===== src/rtl/mem_port_arbiter.sv =====
// Two-requester front end for the single AXI4-Lite master port of nano_rv32i.
// Fetch (read-only) and load/store are round-robin arbitrated; one transaction is in flight at a time.
module mem_port_arbiter #(
    parameter  int ADDR_W = 32,
    parameter  int DATA_W = 32,
    localparam int STRB_W = DATA_W / 8
) (
    input  logic              clk_i,
    input  logic              rst_n_i,
    input  logic              if_req_i,
    input  logic [ADDR_W-1:0] if_addr_i,
    output logic [DATA_W-1:0] if_rdata_o,
    output logic              if_ready_o,
    input  logic              ls_req_i,
    input  logic              ls_we_i,
    input  logic [ADDR_W-1:0] ls_addr_i,
    input  logic [DATA_W-1:0] ls_wdata_i,
    input  logic [STRB_W-1:0] ls_wstrb_i,
    output logic [DATA_W-1:0] ls_rdata_o,
    output logic              ls_ready_o,
    output logic              err_o,
    output logic [ADDR_W-1:0] m_axi_awaddr,
    output logic              m_axi_awvalid,
    input  logic              m_axi_awready,
    output logic [DATA_W-1:0] m_axi_wdata,
    output logic [STRB_W-1:0] m_axi_wstrb,
    output logic              m_axi_wvalid,
    input  logic              m_axi_wready,
    input  logic [1:0]        m_axi_bresp,
    input  logic              m_axi_bvalid,
    output logic              m_axi_bready,
    output logic [ADDR_W-1:0] m_axi_araddr,
    output logic              m_axi_arvalid,
    input  logic              m_axi_arready,
    input  logic [DATA_W-1:0] m_axi_rdata,
    input  logic [1:0]        m_axi_rresp,
    input  logic              m_axi_rvalid,
    output logic              m_axi_rready
);

    typedef enum logic [2:0] {
        S_IDLE    = 3'd0,
        S_WR_ADDR = 3'd1,
        S_WR_RESP = 3'd2,
        S_RD_ADDR = 3'd3,
        S_RD_DATA = 3'd4,
        S_RESP    = 3'd5
    } state_t;

    state_t              r_state;
    logic                r_last_grant;   // 1'b0 = fetch, 1'b1 = load/store
    logic                r_id;
    logic [ADDR_W-1:0]   r_addr;
    logic [DATA_W-1:0]   r_wdata;
    logic [STRB_W-1:0]   r_wstrb;
    logic                r_awvalid;
    logic                r_wvalid;
    logic                r_bready;
    logic                r_arvalid;
    logic                r_rready;
    logic [DATA_W-1:0]   r_if_rdata;
    logic [DATA_W-1:0]   r_ls_rdata;
    logic                r_if_ready;
    logic                r_ls_ready;
    logic                r_err;

    logic                w_any_req;
    logic                w_grant_ls;
    logic                w_aw_ok;
    logic                w_w_ok;

    // On a tie the requester that did not win last time is served.
    assign w_any_req  = if_req_i | ls_req_i;
    assign w_grant_ls = ls_req_i & (~if_req_i | ~r_last_grant);
    assign w_aw_ok    = ~r_awvalid | m_axi_awready;
    assign w_w_ok     = ~r_wvalid  | m_axi_wready;

    // Arbitration and AXI sequencing FSM; every output comes straight from a register.
    always_ff @(posedge clk_i or negedge rst_n_i) begin
        if (!rst_n_i) begin
            r_state      <= S_IDLE;
            r_last_grant <= 1'b1;
            r_id         <= 1'b0;
            r_addr       <= {ADDR_W{1'b0}};
            r_wdata      <= {DATA_W{1'b0}};
            r_wstrb      <= {STRB_W{1'b0}};
            r_awvalid    <= 1'b0;
            r_wvalid     <= 1'b0;
            r_bready     <= 1'b0;
            r_arvalid    <= 1'b0;
            r_rready     <= 1'b0;
            r_if_rdata   <= {DATA_W{1'b0}};
            r_ls_rdata   <= {DATA_W{1'b0}};
            r_if_ready   <= 1'b0;
            r_ls_ready   <= 1'b0;
            r_err        <= 1'b0;
        end else begin
            r_if_ready <= 1'b0;
            r_ls_ready <= 1'b0;
            r_err      <= 1'b0;
            case (r_state)
                S_IDLE: begin
                    if (w_any_req) begin
                        r_id         <= w_grant_ls;
                        r_last_grant <= w_grant_ls;
                        r_addr       <= w_grant_ls ? ls_addr_i : if_addr_i;
                        r_wdata      <= ls_wdata_i;
                        r_wstrb      <= ls_wstrb_i;
                        if (w_grant_ls && ls_we_i) begin
                            r_state   <= S_WR_ADDR;
                            r_awvalid <= 1'b1;
                            r_wvalid  <= 1'b1;
                        end else begin
                            r_state   <= S_RD_ADDR;
                            r_arvalid <= 1'b1;
                        end
                    end else begin
                        r_state <= S_IDLE;
                    end
                end
                S_WR_ADDR: begin
                    // AW and W retire independently, in either order.
                    if (m_axi_awready) begin
                        r_awvalid <= 1'b0;
                    end
                    if (m_axi_wready) begin
                        r_wvalid <= 1'b0;
                    end
                    if (w_aw_ok && w_w_ok) begin
                        r_state  <= S_WR_RESP;
                        r_bready <= 1'b1;
                    end
                end
                S_WR_RESP: begin
                    if (m_axi_bvalid) begin
                        r_bready   <= 1'b0;
                        r_err      <= (m_axi_bresp != 2'b00);
                        r_if_ready <= ~r_id;
                        r_ls_ready <= r_id;
                        r_state    <= S_RESP;
                    end
                end
                S_RD_ADDR: begin
                    if (m_axi_arready) begin
                        r_arvalid <= 1'b0;
                        r_rready  <= 1'b1;
                        r_state   <= S_RD_DATA;
                    end
                end
                S_RD_DATA: begin
                    if (m_axi_rvalid) begin
                        r_rready <= 1'b0;
                        if (r_id) begin
                            r_ls_rdata <= m_axi_rdata;
                        end else begin
                            r_if_rdata <= m_axi_rdata;
                        end
                        r_err      <= (m_axi_rresp != 2'b00);
                        r_if_ready <= ~r_id;
                        r_ls_ready <= r_id;
                        r_state    <= S_RESP;
                    end
                end
                S_RESP: begin
                    r_state <= S_IDLE;
                end
                default: begin
                    r_state   <= S_IDLE;
                    r_awvalid <= 1'b0;
                    r_wvalid  <= 1'b0;
                    r_bready  <= 1'b0;
                    r_arvalid <= 1'b0;
                    r_rready  <= 1'b0;
                end
            endcase
        end
    end

    assign if_rdata_o    = r_if_rdata;
    assign if_ready_o    = r_if_ready;
    assign ls_rdata_o    = r_ls_rdata;
    assign ls_ready_o    = r_ls_ready;
    assign err_o         = r_err;
    assign m_axi_awaddr  = r_addr;
    assign m_axi_awvalid = r_awvalid;
    assign m_axi_wdata   = r_wdata;
    assign m_axi_wstrb   = r_wstrb;
    assign m_axi_wvalid  = r_wvalid;
    assign m_axi_bready  = r_bready;
    assign m_axi_araddr  = r_addr;
    assign m_axi_arvalid = r_arvalid;
    assign m_axi_rready  = r_rready;

endmodule


===== config.mk =====
export PLATFORM = asap7
export DESIGN_NAME = mem_port_arbiter
export DESIGN_NICKNAME = d
export VERILOG_FILES = /design/src/rtl/mem_port_arbiter.sv
export SDC_FILE = /design/constraint.sdc
export NUM_CORES = 1
export LEC_CHECK = 0
export BUFFER_PORTS_ARGS = -buffer_cell BUFx3_ASAP7_75t_R
export CORE_ASPECT_RATIO = 0.5
export CORE_MARGIN = 0.5
export CORE_UTILIZATION = 50
export CORNER = TC
export CTS_BUF_LIST = BUFx8_ASAP7_75t_R
export DETAILED_ROUTE_END_ITERATION = 10
export GPL_TIMING_DRIVEN = 0
export PLACE_DENSITY = 0.81
export SYNTH_ARGS = -nofsm -noshare
export SYNTH_HDL_FRONTEND = slang
export SYNTH_SLANG_ARGS = --single-unit

===== constraint.sdc =====
# times in ps, capacitances in fF
create_clock -name clk_i -period 330 [get_ports clk_i]
set_clock_uncertainty 5 [all_clocks]
set_input_delay 82.5 -clock clk_i [delete_from_list [all_inputs] [get_ports clk_i]]
set_output_delay 82.5 -clock clk_i [all_outputs]
set_load 1 [all_outputs]

==> results of run 1 <==
## stage by stage
stage          worst slack, ps  hold slack [ps]  instance area [um2]  utilization  setup TNS, ps
3_3_place_gp            -8.654            65.13                143.4       0.6775         -8.654
3_5_place_dp             45.99            63.50                144.3       0.6817              0
5_1_grt                  46.40            29.12                148.6       0.7020              0
2_1_floorplan            82.64            50.83                113.4            -              0
6_report                 52.11            32.00                148.6       0.7020              0
4_1_cts                  55.57            31.31                148.6       0.7020              0
## worst max-delay path, stage by stage (launching register included)
cell         delay [ps]
DFFASRHQNx1          78
OA211x2              53
BUFx6f               24
NAND2x2              36
BUFx6f               33
OA21x2               24
## synthesized netlist by cell type, drive strengths merged
| library cell | number | share of area |
|---|---|---|
| NAND2 | 2 | 0.0022 |
| OAI21 | 4 | 0.0044 |
| AND3 | 40 | 0.033 |
| OR3 | 1 | 0.00082 |
| AND5 | 2 | 0.0022 |
| AND2 | 5 | 0.0041 |
| AO31 | 2 | 0.0044 |
| AO221 | 2 | 0.0027 |
| XOR2 | 1 | 0.0015 |
| NOR2 | 67 | 0.055 |
| OA31 | 2 | 0.0041 |
| OR4 | 2 | 0.0020 |
| NAND3 | 2 | 0.0030 |
| BUF | 86 | 0.078 |
| OA211 | 36 | 0.039 |
| DFFASRHQN | 145 | 0.51 |
| AOI221 | 1 | 0.0019 |
| OA21 | 37 | 0.035 |
| AO22 | 3 | 0.0038 |
| AO21 | 169 | 0.14 |
| OAI22 | 2 | 0.0027 |
| AO32 | 2 | 0.0022 |
| TIEHI | 1 | 0.00041 |
| INV | 148 | 0.062 |
## final cells by class
type | instances | area share
plain buffers | 86 | 0.05643
clock buffers | 18 | 0.02120
clock inverters | 14 | 0.007655
inverters | 148 | 0.04455
multi-input cells | 382 | 0.2500
flip-flops and latches | 145 | 0.3700
well taps | 76 | 0.01492
tie cells | 145 | 0.04269
repair buffers | 319 | 0.1926
## worst max path at each step
stage	slack, ps	start	endpoint	cells after the start
2_1_floorplan	83	r_state[1]$_DFFE_PN0P_	m_axi_araddr[13]$_DFFE_PN0P_	5
3_3_place_gp	-9	rst_n_i	r_last_grant$_DFFE_PN1P_	1
3_5_place_dp	46	ls_req_i	m_axi_araddr[19]$_DFFE_PN0P_	6
4_1_cts	56	r_state[1]$_DFFE_PN0P_	m_axi_araddr[26]$_DFFE_PN0P_	5
5_1_grt	46	r_state[1]$_DFFE_PN0P_	m_axi_araddr[17]$_DFFE_PN0P_	5
6_report	52	r_state[1]$_DFFE_PN0P_	m_axi_araddr[18]$_DFFE_PN0P_	5
## state kept, by name (all words and copies together), names as in the netlist
signal and cells:
if_rdata_o 32, m_axi_wvalid 1, r_last_grant 1, m_axi_araddr 32
r_id 1, m_axi_awvalid 1, m_axi_arvalid 1, m_axi_bready 1
m_axi_wstrb 4, ls_rdata_o 32, ls_ready_o 1, m_axi_rready 1
m_axi_wdata 32, if_ready_o 1, err_o 1, r_state 3
## power by group through the flow
stage	registers, mW	clock network [mW]	logic [mW]
after floorplan	1.04	0	1.10
after global placement	1.05	0	1.70
after detailed placement	1.06	0	1.72
after CTS	1.04	0.414	1.73
after global routing	1.06	0.431	1.80
final	1.04	0.414	1.73
## kinds of logic (layout without fill, tap and decap cells)
logic type | Yosys count | in the layout
flip-flops | 145 | 145
buffers and inverters | 234 | 585
XOR/XNOR | 1 | 1
other | 1 | 145
AND/OR/NAND/NOR | 121 | 121
AO/OA/AOI/OAI | 260 | 260
## metal layers
metal  global-route usage  vias up  share of wire
M1                      -     3249              -
M2                 0.2717     4570           0.33
M3                 0.2610      737           0.49
M4                0.04098      250           0.11
M5                0.05792        0          0.073
M6                      0        0              0
M7                      0        -              0
==> key figures, run 1 <==
Placed design
  – Dpl cells: ~1300
  – IO buf count: 317
  – DP HPWL: around 2.0 mm
  – RD Place Congestion: ~0.59

Synth
  – Ys Warns: 1
  – Syn Area/Cell: approximately 0.14 um2
  – Adder-Cell Fraction of Synth Area: 0
  – Synth cell types: 35
  – Post-synthesis compound-gate area fraction: 0.2434
  – Sequential area share after synthesis: 0.5130
  – Synthesized area: 107.1 um2
  – Xor and xnor area share after synthesis: 0.001497
  – Cells after Synth: around 760
  – Simple-gate share of the synthesized area: 0.1016
  – Largest family of logic cells by synthesized area: compound AO/OA/AOI/OAI gates
  – Flops & latches, synth: roughly 150

Timing
  – Worst relative slew slack: 0.6146
  – Final setup vio count: 0
  – Hold Fails Final Rpt: 0
  – Max Fclk: ~3600 MHz
  – Slew @ Worst Pin: between 100 and 150 ps
  – RSZ-0062 raised after global routing: false
  – Max-slew violation count: 0
  – Final period util: 0.8421
  – Final period demand of the worst path: between 200 and 300 ps

Worst setup path
  – Flop2flop setup slack: 52 ps
  – Worst Reg-to-Reg Cells: 5
  – CP Max Fanout: 10
  – WP data arrival: ~320 ps
  – Worst r2r src: r_state[1]$_DFFE_PN0P_
  – Critical Path RT: about 370 ps
  – Terminus of the critical flop-to-flop path: m_axi_araddr[18]$_DFFE_PN0P_
  – CP Class: flip-flop to flip-flop
  – Worst setup EP type: flip-flop
  – Worst setup SP type: flip-flop

Clock tree
  – Worst-skew pair later-pin latency: 65 ps
  – CTS max path bufs: 2
  – TritonCTS Sinks: 145
  – Post-CTS setup buffers: 0
  – PostCTS Resize Cnt: 0
  – Root Buffer: BUFx8
  – CTS tree: built
  – Max H-tree Level: 4
  – Reg clk slew, reported paths: approximately 18 ps
  – CTS Hold Bufs: 0
  – CTS buffer count: 17

Power
  – Comb pwr share: 0.542
  – Power Density: roughly 21000 mW/mm2
  – Clock power share: 0.130
  – Internal: about 2.1 mW
  – Reg power frac: 0.328
  – Total Power: approximately 3.2 mW
  – Sw Ratio: 0.3388
  – Leakage power: roughly 110 nW
  – Psw: between 1 and 1.5 mW
  – Worst vdd ir: roughly 0.0083 V

Route
  – Remaining DRCs: 0
  – DR pass1 iterations: 4
  – Via count: 8806
  – Vias per cell: 6.606
  – Final ANT Viol Nets: 0
  – Routed WL: roughly 2.6 mm
  – WL M3: between 1 and 1.5 mm
  – DR WL M4: between 200 and 300 um
  – Avg WL per Cell: 1.914 um
  – Drt initial violations: about 190
  – M2 WL: approximately 850 um

Finish
  – Most common cell after layout, fill and taps aside: BUFx3
  – Ant diodes: 0
  – Area of the multi-input gates: 37.14 um2
  – Most frequent cells in the layout: BUFx3, INVx1, DFFASRHQNx1, TIEHIx1, AO21x1
  – Final-stage net count: around 1400
  – Register area: between 50 and 60 um2
  – Share of cells above drive strength 1: 0.4447
  – Area growth from synthesis to layout: 38.66%
  – Fillers: ~1200
  – Final Non-Filler Cells: 1333

Worst hold path
  – Worst hold path class: input pin to flip-flop
  – Hold Crit Depth: 2
  – Hold Startpoint: m_axi_rdata[28]
  – Worst hold endpoint: if_rdata_o[28]$_DFFE_PN0P_

GRT
  – Total grt overflow: 0
  – Largest net degree at the start of global routing: 57
  – Total track usage: 0.1278
  – Number of global-route vias before repair: around 8400
  – First-pass GRT wire length: approximately 4.0 mm

Die
  – Row cnt: 38
  – Die Wd: about 22 um
  – Initial Util: 0.5063
  – Core area: between 200 and 250 um2
  – Top Ports: 318
  – Die footprint: around 250 um2
  – Die height: roughly 11 um

Status
  – Outcome: finished clean

Flow run
  – Max_cap viols: 0
No activity file was read; power rests on OpenSTA's default activity.
==> inputs of run 2 (changes only) <==
==> constraint.sdc (replaced) <==
# times in ps, capacitances in fF
create_clock -name clk_i -period 270 [get_ports clk_i]
set_clock_uncertainty 5 [all_clocks]
set_input_delay 67.5 -clock clk_i [delete_from_list [all_inputs] [get_ports clk_i]]
set_output_delay 67.5 -clock clk_i [all_outputs]
set_load 1 [all_outputs]
==> run 2 against run 1 <==
  * Sequential power increased by 22%
  * Highest routed layer unchanged
  * Sequential cell count unchanged
  * Sequential share of layout area decreased by 0.080 points
  * Via count about the same
  * Critical path depth increased by 1
  * Register-to-register slack got worse by 46 ps
  * Die area unchanged
  * Global-route usage about the same
==> key figures, run 2 (same netlist as run 1, synthesis figures left out) <==
Status
  – Outcome: finished clean

Power
  – Leakage power: 114.2 nW (+0.35%)
  – Worst vdd ir: 0.01012 V (+22%)
  – Power Density: 26170 mW/mm2 (+22%)

Clock tree
  – CTS max path bufs: 2 (unchanged)
  – CTS tree: built
  – Root Buffer: BUFx8
  – CTS buffer count: 17 (unchanged)
  – TritonCTS Sinks: 145 (unchanged)
  – CTS Hold Bufs: 0 (unchanged)
  – Worst-skew pair later-pin latency: 64 ps (about the same)
  – Reg clk slew, reported paths: 18 ps (about the same)
  – Max H-tree Level: 4 (unchanged)

Route
  – Vias per cell: 6.586 (-0.30%)
  – DR pass1 iterations: 6 (+2)
  – Avg WL per Cell: 1.911 um (-0.15%)
  – Remaining DRCs: 0 (unchanged)
  – Final ANT Viol Nets: 0 (unchanged)
  – Routed WL: 2.553 mm (about the same)
  – Via count: 8799 (-0.079%)
  – Drt initial violations: 187 (-3.6%)

GRT
  – First-pass GRT wire length: 4.015 mm (about the same)
  – Total grt overflow: 0 (unchanged)
  – Total track usage: 0.1279 (about the same)
  – Number of global-route vias before repair: 8441 (+0.12%)
  – Largest net degree at the start of global routing: 57 (unchanged)

Worst setup path
  – Worst setup SP type: flip-flop
  – Worst Reg-to-Reg Cells: 6 (+1)
  – Worst r2r src: r_state[1]$_DFFE_PN0P_
  – Crit path max-delay cell type: DFFASRHQNx1
  – Instance count on the critical path: 6 (+1)
  – CP Class: flip-flop to flip-flop
  – WP data arrival: 315 ps (-4 ps)
  – Critical-path cell list: BUFx3, BUFx12f, INVx8, OR4x2, AO32x1, AO22x2
  – Setup crit end: m_axi_rready$_DFFE_PN0P_
  – Slowest Stage Delay on Critical Path: 69 ps (-8 ps)
  – Critical Path RT: 321 ps (-50 ps)
  – Family with the most delay on the worst path: flip-flops
  – CP Max Fanout: 10 (unchanged)
  – WP buf/inv: 3 (+1)
  – CP startpoint: r_state[1]$_DFFE_PN0P_
  – Worst setup EP type: flip-flop
  – Terminus of the critical flop-to-flop path: m_axi_rready$_DFFE_PN0P_
  – Flop2flop setup slack: 6 ps (-46 ps)

Finish
  – Final-stage net count: 1393 (+0.22%)
  – Fin area: 148.9 um2 (+0.22%)
  – Ant diodes: 0 (unchanged)
  – Fillers: 1153 (-0.17%)
  – Most common cell after layout, fill and taps aside: BUFx3
  – Most frequent cells in the layout: BUFx3, INVx1, DFFASRHQNx1, TIEHIx1, AO21x1
  – Fin util: 0.7035 (+0.001516)
  – Share of cells above drive strength 1: 0.4460 (+0.001322)
  – Area growth from synthesis to layout: 38.96%

Flow run
  – Max_cap viols: 0 (unchanged)

Worst hold path
  – Worst hold path class: input pin to flip-flop

Die
  – Top Ports: 318 (unchanged)
  – Die Wd: 21.70 um (unchanged)
  – Row cnt: 38 (unchanged)
  – Initial Util: 0.5063 (unchanged)
  – Die height: 11.35 um (unchanged)
  – Core area: 211.6 um2 (unchanged)
  – Die footprint: 246.3 um2 (unchanged)

Placed design
  – DP HPWL: 1.986 mm (unchanged)
  – RD Place Congestion: 0.5905 (unchanged)
  – Placement Cell Area: 144.3 um2 (unchanged)
  – Pre-CTS setup slack: 0.9863 ps (-45.00 ps)
  – IO buf count: 317 (unchanged)

Timing
  – RSZ-0062 raised after global routing: false
  – Final period util: 0.9766 (+0.1346)
  – Hold Fails Final Rpt: 0 (unchanged)
  – Worst relative slew slack: 0.6138 (-0.0008000)
  – Post-route setup TNS: 0 ps (unchanged)
  – Final period demand of the worst path: 263.7 ps (-14.19 ps)
  – Max Fclk: 3792 MHz (+5.4%)
  – Slew @ Worst Pin: 123.6 ps (+0.2561 ps)
  – Final setup vio count: 0 (unchanged)
  – Max-slew violation count: 0 (unchanged)
  – Final worst slack: 6.307 ps (-45.81 ps)
  – Hold_ws: 16.59 ps (-15.41 ps)
==> run 2: cell count changes in the layout (fill, tap and decap cells not counted) <==
cell     previous run  this run
NAND2x2             1         2
BUFx3             323       325
==> run 2: layer usage <==
metal / GRT usage / wire, um / share of wire / vias to the layer above
M3: 0.2614 / 1239 / 0.49 / 750
M5: 0.05826 / 188 / 0.074 / 0
M2: 0.2714 / 844 / 0.33 / 4543
M4: 0.04098 / 279 / 0.11 / 250
M1: - / - / - / 3256
M7: 0 / 0 / 0 / -
M6: 0 / 0 / 0 / 0
==> run 2: timing repair <==
item / 4_1_cts / 5_1_grt
cloned: 0 / 1
pin swaps: 1 / 1
setup endpoints to repair: 65 / 14
resized for setup: 0 / 1
setup buffers: 2 / 0
==> run 2: report_power, final <==
part           internal (mW)  switching [mW]  leakage [nW]
clock network          0.248           0.255          5.58
registers               1.11           0.168          25.8
logic                   1.22           0.896          82.8
==> run 2: worst register-to-register path, stage by stage, from the launching register on <==
cell,delay [ps]
DFFASRHQNx1,69
BUFx3,28
BUFx12f,20
INVx8,11
OR4x2,60
AO32x1,38
AO22x2,26
==> run 2: layout make-up <==
type | instances | area (um2) | area share
Buffer | 86 | 8.384 | 0.05631
Clock buffer | 18 | 3.149 | 0.02115
Clock inverter | 14 | 1.137 | 0.007638
Inverter | 148 | 6.619 | 0.04446
Multi-Input combinational cell | 383 | 37.28 | 0.2504
Sequential cell | 145 | 54.97 | 0.3692
Tap cell | 76 | 2.216 | 0.01488
Tie cell | 145 | 6.342 | 0.04260
Timing Repair Buffer | 321 | 28.80 | 0.1934
==> run 2: worst min path at each step <==
stage / from / to / depth (start not counted)
3_3_place_gp: m_axi_arvalid$_DFFE_PN0P_ / m_axi_arvalid$_DFFE_PN0P_ / 2
5_1_grt: m_axi_rdata[22] / if_rdata_o[22]$_DFFE_PN0P_ / 2
2_1_floorplan: rst_n_i / r_last_grant$_DFFE_PN1P_ / 0
6_report: m_axi_rdata[28] / if_rdata_o[28]$_DFFE_PN0P_ / 2
3_5_place_dp: m_axi_arvalid$_DFFE_PN0P_ / m_axi_arvalid$_DFFE_PN0P_ / 2
4_1_cts: m_axi_rdata[5] / if_rdata_o[5]$_DFFE_PN0P_ / 2
==> run 2: through the flow <==
step,std cells,power (mW)
after floorplan,906,2.611
after detailed placement,1301,3.396
after CTS,1335,3.903
final,1336,3.896
after global placement,1299,3.362
after global routing,1336,4.034
==> inputs of run 3 (changes only) <==
--- a/config.mk
+++ b/config.mk
@@ -5,6 +5,7 @@
 export SDC_FILE = /design/constraint.sdc
 export NUM_CORES = 1
 export LEC_CHECK = 0
+export ABC_AREA = 1
 export BUFFER_PORTS_ARGS = -buffer_cell BUFx3_ASAP7_75t_R
 export CORE_ASPECT_RATIO = 0.5
 export CORE_MARGIN = 0.5
==> run 3 against run 2 <==
  * Hold slack worse by 0.13 ps
  * Critical endpoint is now m_axi_araddr[4]$_DFFE_PN0P_
  * Count of clock-buffer cells in the layout up 3
  * Clock power down 2%
  * Largest cell class unchanged
==> key figures, run 3 <==
Status
  – Outcome: finished clean

Clock tree
  – TritonCTS Sinks: 145 (unchanged)
  – Root Buffer: BUFx8
  – Reg clk slew, reported paths: 16 ps (-2 ps)
  – CTS max path bufs: 2 (unchanged)
  – Worst-skew pair later-pin latency: 64 ps (about the same)
  – Max H-tree Level: 4 (unchanged)
  – CTS buffer count: 17 (unchanged)
  – CTS tree: built

Worst setup path
  – Critical Path RT: 306 ps (-15 ps)
  – Worst setup SP type: flip-flop
  – Worst setup EP type: flip-flop
  – CP Max Fanout: 10 (unchanged)
  – CP startpoint: r_state[1]$_DFFE_PN0P_
  – WP data arrival: 303 ps (-12 ps)
  – CP Class: flip-flop to flip-flop
  – Worst r2r src: r_state[1]$_DFFE_PN0P_

Synth
  – Synth area leader: DFFASRHQNx1
  – Post-synth top area share: 0.5124 (-0.0005578)
  – Syn Area/Cell: 0.1457 um2 (+3.6%)
  – Synthesized area: 107.3 um2 (+0.11%)
  – Cells after Synth: 736 (-3.4%)
  – Flops & latches, synth: 145 (unchanged)
  – Most frequent cells after synthesis: INVx1, DFFASRHQNx1, OAI21x1
  – Sequential area share after synthesis: 0.5124 (-0.0005578)
  – FFs w/ async S/R, synth: 1.000 (unchanged)
  – Cells taking the most area after synthesis: DFFASRHQNx1, OAI21x1, NOR2x1, NAND2x1, INVx1
  – Cell with the most instances after synthesis: INVx1
  – Synth cell types: 29 (-17%)
  – Ys Warns: 1 (unchanged)
  – Ys flop type: DFFASRHQNx1

Placed design
  – Pre-CTS setup slack: -3.107 ps (-4.093 ps)
  – RD Place Congestion: 0.5514 (-6.6%)
  – Placement Cell Area: 144.4 um2 (about the same)
  – DP HPWL: 1.907 mm (-4.0%)
  – IO buf count: 317 (unchanged)

Finish
  – Most common cell after layout, fill and taps aside: BUFx3
  – Fin area: 149.9 um2 (+0.65%)
  – Fillers: 1089 (-5.6%)
  – Ant diodes: 0 (unchanged)
  – Most frequent cells in the layout: BUFx3, INVx1, DFFASRHQNx1, TIEHIx1, OAI21x1
  – Area growth from synthesis to layout: 39.70%
  – Share of cells above drive strength 1: 0.3556 (-0.09039)
  – Final-stage net count: 1376 (-1.2%)

Power
  – Total Power: 3.759 mW (-3.5%)
  – Power Density: 25090 mW/mm2 (-4.1%)
  – Worst vdd ir: 0.009744 V (-3.7%)
  – Leakage power: 113.3 nW (-0.73%)

Die
  – Top Ports: 318 (unchanged)
  – Core area: 211.6 um2 (unchanged)
  – Initial Util: 0.5068 (+0.0005528)
  – Die Wd: 21.71 um (about the same)
  – Die footprint: 246.6 um2 (+0.10%)
  – Die height: 11.36 um (about the same)
  – Row cnt: 38 (unchanged)

Route
  – Routed WL: 2.400 mm (-6.0%)
  – M2 WL: 852 um (+0.95%)
  – Vias per cell: 6.153 (-6.6%)
  – DR top layer: M5
  – DR WL M4: 266 um (-4.7%)
  – Drt initial violations: 160 (-14%)
  – WL M3: 1.114 mm (-10%)
  – Avg WL per Cell: 1.824 um (-4.6%)
  – Remaining DRCs: 0 (unchanged)
  – Final ANT Viol Nets: 0 (unchanged)
  – Via count: 8098 (-8.0%)
  – DR pass1 iterations: 3 (-3)

Timing
  – Final setup vio count: 0 (unchanged)
  – Slew @ Worst Pin: 136.8 ps (+13.27 ps)
  – RSZ-0062 raised after global routing: true
  – Final period demand of the worst path: 266.9 ps (+3.186 ps)
  – Worst relative slew slack: 0.5724 (-0.04146)
  – Final worst slack: 3.121 ps (-3.186 ps)
  – Max Fclk: 3747 MHz (-1.2%)
  – Max-slew violation count: 0 (unchanged)
  – Final period util: 0.9884 (+0.01180)
  – Hold Fails Final Rpt: 0 (unchanged)

GRT
  – Total track usage: 0.1220 (-0.005857)
  – Number of global-route vias before repair: 7923 (-6.1%)
  – Largest net degree at the start of global routing: 52 (-8.8%)
  – First-pass GRT wire length: 3.844 mm (-4.3%)
  – Total grt overflow: 0 (unchanged)

Worst hold path
  – Worst hold path class: input pin to asynchronous set/reset pin

Flow run
  – Max_cap viols: 0 (unchanged)
==> run 3: logic make-up (layout without fill, tap and decap cells) <==
logic type	Yosys count	count (layout)	share of synthesized area
buffers and inverters	223	582	0.1299
AOI/OAI and AO/OA	194	194	0.2086
and+or+nand+nor	171	172	0.1456
DFF	145	145	0.5124
xor gates and xnor gates	2	2	0.002990
other	1	145	0.0004078
==> run 3: worst max-delay path, stage by stage (launching register included) <==
cell         delay (ps)
DFFASRHQNx1          61
BUFx6f               28
NAND3x1              30
NOR2x1               21
BUFx3                33
BUFx3                39
OAI22x1              23
==> run 3: where the power goes <==
group | total, mW | internal [mW] | leakage [nW] | switching, mW
clock | 0.494 | 0.270 | 5.45 | 0.224
sequential | 1.35 | 1.11 | 25.2 | 0.240
combinational | 1.92 | 1.02 | 82.7 | 0.898
total | 3.76 | 2.40 | 113 | 1.36
==> run 3: per-layer routing <==
layer  up-vias  track usage
M1        3073            -
M2        4238       0.2720
M3         583       0.2341
M4         204      0.05195
M5           0      0.04682
M6           0            0
M7           -            0
==> run 3: final cells by class <==
| cell class | instances | area, um2 | share of cell area |
|---|---|---|---|
| sequential | 145 | 54.97 | 0.3668 |
| multi-input combinational | 368 | 38.40 | 0.2563 |
| timing repair buffer | 330 | 29.66 | 0.1979 |
| buffer | 68 | 7.232 | 0.04826 |
| inverter | 155 | 6.882 | 0.04592 |
| tie | 145 | 6.342 | 0.04232 |
| clock buffer | 21 | 3.674 | 0.02452 |
| tap | 76 | 2.216 | 0.01479 |
| clock inverter | 8 | 0.4811 | 0.003211 |
==> run 3: path summary, 6_finish.rpt <==
check	end	slack, ps	depth (start not counted)
setup / recovery	m_axi_araddr[4]$_DFFE_PN0P_	3	6
hold / removal	if_rdata_o[3]$_DFFE_PN0P_	16	1
setup reg to reg	m_axi_araddr[4]$_DFFE_PN0P_	3	6
hold reg to reg	ls_rdata_o[0]$_DFFE_PN0P_	51	1
max in group asynchronous	m_axi_wdata[5]$_DFFE_PN0P_	89	3
min in group clk_i	m_axi_wdata[8]$_DFFE_PN0P_	17	2
==> run 3: through the flow <==
| step | utilization | instances | setup TNS, ps | hold slack, ps |
|---|---|---|---|---|
| after floorplan | - | 880 | 0 | 35.83 |
| after global placement | 0.6781 | 1273 | -59.17 | 51.27 |
| after detailed placement | 0.6823 | 1275 | -55.91 | 51.46 |
| after CTS | 0.7040 | 1309 | 0 | 16.33 |
| after global routing | 0.7080 | 1316 | -154.2 | 12.50 |
| final | 0.7080 | 1316 | 0 | 16.47 |
==> run 3: repair_timing <==
item,CTS,global route
setup buffers,5,5
hold buffers,0,0
setup endpoints to repair,2,96
gates cloned,0,2
resized for setup,0,7
